===== src/rtl/regfile_pkg.sv =====
// Shared constants and types for the two-read/one-write register file.
package regfile_pkg;

    // Default geometry: 8 registers of 16 bits.
    localparam int DATA_W_DEF = 16;
    localparam int ADDR_W_DEF = 3;
    localparam int NREGS      = 2 ** ADDR_W_DEF;

    // Register index and data types for the default geometry.
    typedef logic [ADDR_W_DEF-1:0] reg_idx_t;
    typedef logic [DATA_W_DEF-1:0] reg_data_t;

endpackage


===== src/rtl/rf_scoreboard.sv =====
// Busy scoreboard: one flag per register marking a pending producer.
// A reserve and a write-clear that land on the same index in one cycle
// resolve with the reserve winning, because the newer producer is still
// outstanding. Reset clears every flag and overrides both.
module rf_scoreboard
    import regfile_pkg::*;
#(
    parameter int ADDR_W  = ADDR_W_DEF,
    parameter bit ZERO_R0 = 1'b0
) (
    input  logic              clk,
    input  logic              reset,
    input  logic              set_en_i,
    input  logic [ADDR_W-1:0] set_idx_i,
    input  logic              clr_en_i,
    input  logic [ADDR_W-1:0] clr_idx_i,
    input  logic [ADDR_W-1:0] look_a_i,
    input  logic [ADDR_W-1:0] look_b_i,
    output logic              busy_a_o,
    output logic              busy_b_o
);

    localparam int NUM_REGS = 2 ** ADDR_W;

    logic [NUM_REGS-1:0] busy_q;
    logic [NUM_REGS-1:0] busy_d;

    // Next-state flags: clear for the completing write first, then set for
    // the new reservation so the reservation has the final say.
    always_comb begin
        busy_d = busy_q;
        if (clr_en_i) begin
            busy_d[clr_idx_i] = 1'b0;
        end
        if (set_en_i) begin
            busy_d[set_idx_i] = 1'b1;
        end
        if (ZERO_R0) begin
            busy_d[0] = 1'b0;
        end
    end

    // Flag register with synchronous reset taking priority over set/clear.
    always_ff @(posedge clk) begin
        if (reset) begin
            busy_q <= '0;
        end else begin
            busy_q <= busy_d;
        end
    end

    // Lookup ports report the stored flag; bypass masking is done by the caller.
    assign busy_a_o = busy_q[look_a_i];
    assign busy_b_o = busy_q[look_b_i];

endmodule


===== src/rtl/regfile_2r1w_sb.sv =====
// Register file with one synchronous write port, two combinational read
// ports, optional write-to-read bypass and a per-register busy scoreboard
// used by the controller to detect read-after-write hazards.
module regfile_2r1w_sb
    import regfile_pkg::*;
#(
    parameter int DATA_W  = DATA_W_DEF,
    parameter int ADDR_W  = ADDR_W_DEF,
    parameter bit BYPASS  = 1'b1,
    parameter bit ZERO_R0 = 1'b0
) (
    input  logic              clk,
    input  logic              reset,
    input  logic [DATA_W-1:0] data_in,
    input  logic [ADDR_W-1:0] writenum,
    input  logic              write,
    input  logic              reserve,
    input  logic [ADDR_W-1:0] reservenum,
    input  logic [ADDR_W-1:0] readnum_a,
    input  logic [ADDR_W-1:0] readnum_b,
    output logic [DATA_W-1:0] data_out_a,
    output logic [DATA_W-1:0] data_out_b,
    output logic              busy_a,
    output logic              busy_b
);

    localparam int NUM_REGS = 2 ** ADDR_W;

    logic [DATA_W-1:0] regs_q [NUM_REGS];

    logic wr_en;
    logic rsv_en;
    logic hit_a;
    logic hit_b;
    logic rd_zero_a;
    logic rd_zero_b;
    logic sb_busy_a;
    logic sb_busy_b;

    // Effective write/reserve enables: register 0 swallows both when hardwired.
    always_comb begin
        wr_en  = write;
        rsv_en = reserve;
        if (ZERO_R0 && (writenum == '0)) begin
            wr_en = 1'b0;
        end
        if (ZERO_R0 && (reservenum == '0)) begin
            rsv_en = 1'b0;
        end
    end

    // Data array: synchronous clear on reset, otherwise a single indexed write.
    always_ff @(posedge clk) begin
        if (reset) begin
            for (int i = 0; i < NUM_REGS; i++) begin
                regs_q[i] <= '0;
            end
        end else if (wr_en) begin
            regs_q[writenum] <= data_in;
        end
    end

    rf_scoreboard #(
        .ADDR_W  (ADDR_W),
        .ZERO_R0 (ZERO_R0)
    ) u_scoreboard (
        .clk       (clk),
        .reset     (reset),
        .set_en_i  (rsv_en),
        .set_idx_i (reservenum),
        .clr_en_i  (wr_en),
        .clr_idx_i (writenum),
        .look_a_i  (readnum_a),
        .look_b_i  (readnum_b),
        .busy_a_o  (sb_busy_a),
        .busy_b_o  (sb_busy_b)
    );

    // Per-port bypass hit and hardwired-zero detection.
    always_comb begin
        hit_a     = BYPASS && write && (writenum == readnum_a);
        hit_b     = BYPASS && write && (writenum == readnum_b);
        rd_zero_a = ZERO_R0 && (readnum_a == '0);
        rd_zero_b = ZERO_R0 && (readnum_b == '0);
    end

    // Port A: binary-indexed read, bypassed value counts as available.
    always_comb begin
        data_out_a = hit_a ? data_in : regs_q[readnum_a];
        busy_a     = sb_busy_a && !hit_a;
        if (rd_zero_a) begin
            data_out_a = '0;
            busy_a     = 1'b0;
        end
    end

    // Port B: same resolution as port A, evaluated independently.
    always_comb begin
        data_out_b = hit_b ? data_in : regs_q[readnum_b];
        busy_b     = sb_busy_b && !hit_b;
        if (rd_zero_b) begin
            data_out_b = '0;
            busy_b     = 1'b0;
        end
    end

endmodule


===== config.mk =====
export PLATFORM = ihp-sg13g2
export DESIGN_NAME = regfile_2r1w_sb
export DESIGN_NICKNAME = d
export VERILOG_FILES = /design/src/rtl/regfile_pkg.sv /design/src/rtl/rf_scoreboard.sv /design/src/rtl/regfile_2r1w_sb.sv
export SDC_FILE = /design/constraint.sdc
export NUM_CORES = 1
export LEC_CHECK = 0
export ABC_AREA = 1
export BUFFER_PORTS_ARGS = -buffer_cell sg13g2_buf_2
export CORE_ASPECT_RATIO = 1.75
export CORE_MARGIN = 35
export CORE_UTILIZATION = 50
export CTS_CLUSTER_SIZE = 5
export DETAILED_ROUTE_END_ITERATION = 8
export PLACE_DENSITY = 0.67
export SYNTH_ARGS = -nofsm -noshare
export SYNTH_HDL_FRONTEND = slang
export SYNTH_SLANG_ARGS = --single-unit
export TNS_END_PERCENT = 5

===== constraint.sdc =====
create_clock -name clk -period 2.1 [get_ports clk]
set_input_delay 0.42 -clock clk [delete_from_list [all_inputs] [get_ports clk]]
set_output_delay 0.42 -clock clk [all_outputs]
set_load 0.01 [all_outputs]

==> impl_metrics.py <==
metrics = {
    "critical_path": {
        "worstSetupEndpoint": "data_out_b[12]",
        "r2r_start": "regs_q[5][1]",
        "r2r_end": "regs_q[5][1]",
        "crit_top_cell": "buf_2",
        "cp-startpoint": "readnum_b[2]",
        "critPathCaptureType": "output port",
        "cp_max_fo": 8,
        "cp_cell_sequence": "buf_2 > buf_2 > buf_1 > buf_2 > nand2_1 > nand3_1 > nand3_1 > nand3_1 > nand2_1 > buf_2",
        "worst-setup-path-type": "input pin to output port",
        "reg2reg_depth": 2,
        "worstSetupStartpointType": "input pin",
        "critPathMaxStageDelay_ns": 0.20,
        "cp.required_ns": 1.68,
        "cp.arrival_ns": 1.56,
        "r2r_setup_slack_ns": 1.60,
        "crit_slowest_cell": "buf_1",
    },
    "cells_and_area": {
        "finalNonFillerCells": 1604,
        "fillers": 1878,
        "synthToLayoutAreaGrowth_pct": 18.6,
        "stdcell_area_um2": 19400,
        "seqCellArea_um2": 6660,
        "multi_input_area_um2": 7730,
        "drive_gt1_share_pct": 13.1,
        "final_nets": 1630,
        "utilization_pct": 60.8,
        "antennaDiodeCount": 0,
    },
    "floorplan": {
        "rows": 62,
        "io_pins": 66,
        "num_tap_cells": 0,
        "core_area_um2": 31900,
        "initial_core_util_pct": 51.3,
        "fp.dieArea_um2": 64000,
        "die_h_um": 309,
        "die_w_um": 207,
    },
    "global_route": {
        "grtUsageTotal_pct": 9.64,
        "antenna_found_initial": 0,
        "grt_max_degree": 17,
        "grt_pass1_vias": 9003,
        "grt_pass1_wl_um": 67400,
        "grt_overflow": 0,
    },
    "clock_network": {
        "cts_tree": "built",
        "clock_sinks": 136,
        "insertion_delay_ns": 0.36,
        "holdBufCountCts": 0,
        "clk_pin_slew_ns": 0.03,
        "numCtsBuffers": 49,
        "h-tree-depth": 5,
        "clockBufferDepth": 3,
        "root_buffer": "buf_8",
    },
    "placement": {
        "place_congestion": 0.536,
        "dpl_worst_slack_ns": 0.102,
        "place_inst": 1547,
        "dpl_cell_area_um2": 17900,
        "dp_hpwl_um": 36200,
        "placement.io_buffers": 65,
    },
    "sta": {
        "final_hold_viol_count": 0,
        "fmax_ghz": 0.505,
        "tightest_slew_ns": 0.383,
        "drv_slew": 0,
        "skew_ns": 0,
        "drv_fanout": 1,
        "fin_crit_sh_pct": 94.3,
        "whs_ns": 0.250,
        "setup_viol": 0,
        "fin_setup_tns_ns": 0,
        "rsz0062_at_grt": "no",
        "period_needed_ns": 1.98,
        "relSlewSlack_pct": 84.7,
        "worst_slack_ns": 0.120,
    },
    "route": {
        "drc": 0,
        "via_per_inst": 6.02,
        "wl_per_cell_um": 28.7,
        "dr.pass1.iters": 5,
        "drtAntennaViolNets": 0,
        "routed_wirelength_um": 46100,
        "num_vias": 9664,
        "drt_iter0_drc": 799,
    },
    "pwr": {
        "ir_worst_vdd_uv": 19900,
        "power.density_nw_per_um2": 391,
        "total_power_mw": 7.59,
        "leakagePower_nw": 856,
    },
    "synth": {
        "synthCells": 1303,
        "synth_comb_area_leader": "simple AND/OR/NAND/NOR gates",
        "syn_area_per_cell_um2": 12.6,
        "yosys.area_share.simple_pct": 38.4,
        "yosysSeqAreaShare_pct": 40.7,
        "synthXorXnorAreaFrac_pct": 0.0886,
        "synth_warnings": 1,
        "synth_cell_types": 23,
        "synthMuxAreaShare_pct": 0,
        "syn-cell-area_um2": 16400,
        "synth_compound_area_share_pct": 8.66,
        "synth_seq_cells": 136,
    },
    "worst_hold_path": {
        "hp-class": "input pin to register",
    },
    "outcome": {
        "status": "complete, but fails checks",
        "violations": "fanout limit",
    },
    "flow_run": {
        "cap_violations": 0,
    },
}
worst min path at each step:
stage,start,to,cells past startpoint
final,reservenum[0],u_scoreboard.busy_q[7],3
after detailed placement,regs_q[3][0],regs_q[3][0],2
after floorplan,regs_q[3][15],regs_q[3][15],2
after global placement,regs_q[3][7],regs_q[3][7],2
after global routing,reservenum[0],u_scoreboard.busy_q[7],3
after CTS,reservenum[0],u_scoreboard.busy_q[7],3
cell families after synthesis:
family,count (synthesis)
and+or+nand+nor,763
buffers and inverters,247
AOI/OAI and AO/OA,155
DFF,136
xor gates and xnor gates,1
other,1
cells in the mapped netlist, drive strengths merged:
cell,count,share of area (%)
dfrbpq,136,41
nor3,7,0.48
nor2b,35,2.0
inv,150,5.3
tiehi,1,0.044
nor2,56,2.6
nand3,234,13
a21oi,8,0.44
xor2,1,0.089
a22oi,7,0.46
nand2,431,20
buf,97,6.8
o21ai,140,7.8
layout by cell type (no fill, tap or decap):
| cell | count |
|---|---|
| tiehi | 136 |
| a22oi_1 | 7 |
| nand2_2 | 60 |
| xor2_1 | 1 |
| a21oi_1 | 8 |
| dfrbpq_1 | 136 |
| nor2_1 | 49 |
| nor2b_1 | 34 |
| o21ai_1 | 140 |
| nor2b_2 | 1 |
| nand3_1 | 234 |
| inv_4 | 7 |
| nor3_2 | 2 |
| buf_2 | 80 |
| buf_16 | 16 |
| inv_2 | 4 |
| nor3_1 | 5 |
| buf_8 | 33 |
| inv_1 | 147 |
| nand2_1 | 371 |
| nor2_2 | 7 |
| buf_1 | 126 |
sequential cells by signal, indices dropped and copies added, names as in the netlist:
register,cells
regs_q,128
u_scoreboard.busy_q,8
area by class of cell:
type | count | share of cell area, %
multi-input combinational | 919 | 39.8
sequential | 136 | 34.3
timing repair buffer | 206 | 8.44
clock buffer | 49 | 7.74
tie | 136 | 5.08
inverter | 150 | 4.44
clock inverter | 8 | 0.224
worst max-delay path, delay by kind of cell:
kind / cells / cell delay, ns
buf+inv: 5 / 0.75
simple gates: 5 / 0.39
report_power, final:
| group | total, mW | internal [mW] | switching, mW |
|---|---|---|---|
| Sequential | 3.60 | 3.58 | 0.0122 |
| Combinational | 0.743 | 0.232 | 0.511 |
| Clock | 3.26 | 2.27 | 0.988 |
layer usage:
| metal | wire, um | global-route usage [%] | vias up | part of all wire, % |
|---|---|---|---|---|
| Metal1 | - | - | 4694 | - |
| Metal2 | 23600 | 26.4 | 4422 | 51 |
| Metal3 | 17800 | 13.1 | 542 | 39 |
| Metal4 | 4690 | 0.502 | 6 | 10 |
| Metal5 | 38 | 0 | - | 0.082 |
repair_timing:
| item | 4_1_cts | 5_1_grt |
|---|---|---|
| endpoints found under the setup margin | 0 | 4 |
| setup buffers | 0 | 0 |
| gates resized for setup | 0 | 2 |
No activity file was read; power rests on OpenSTA's default activity.
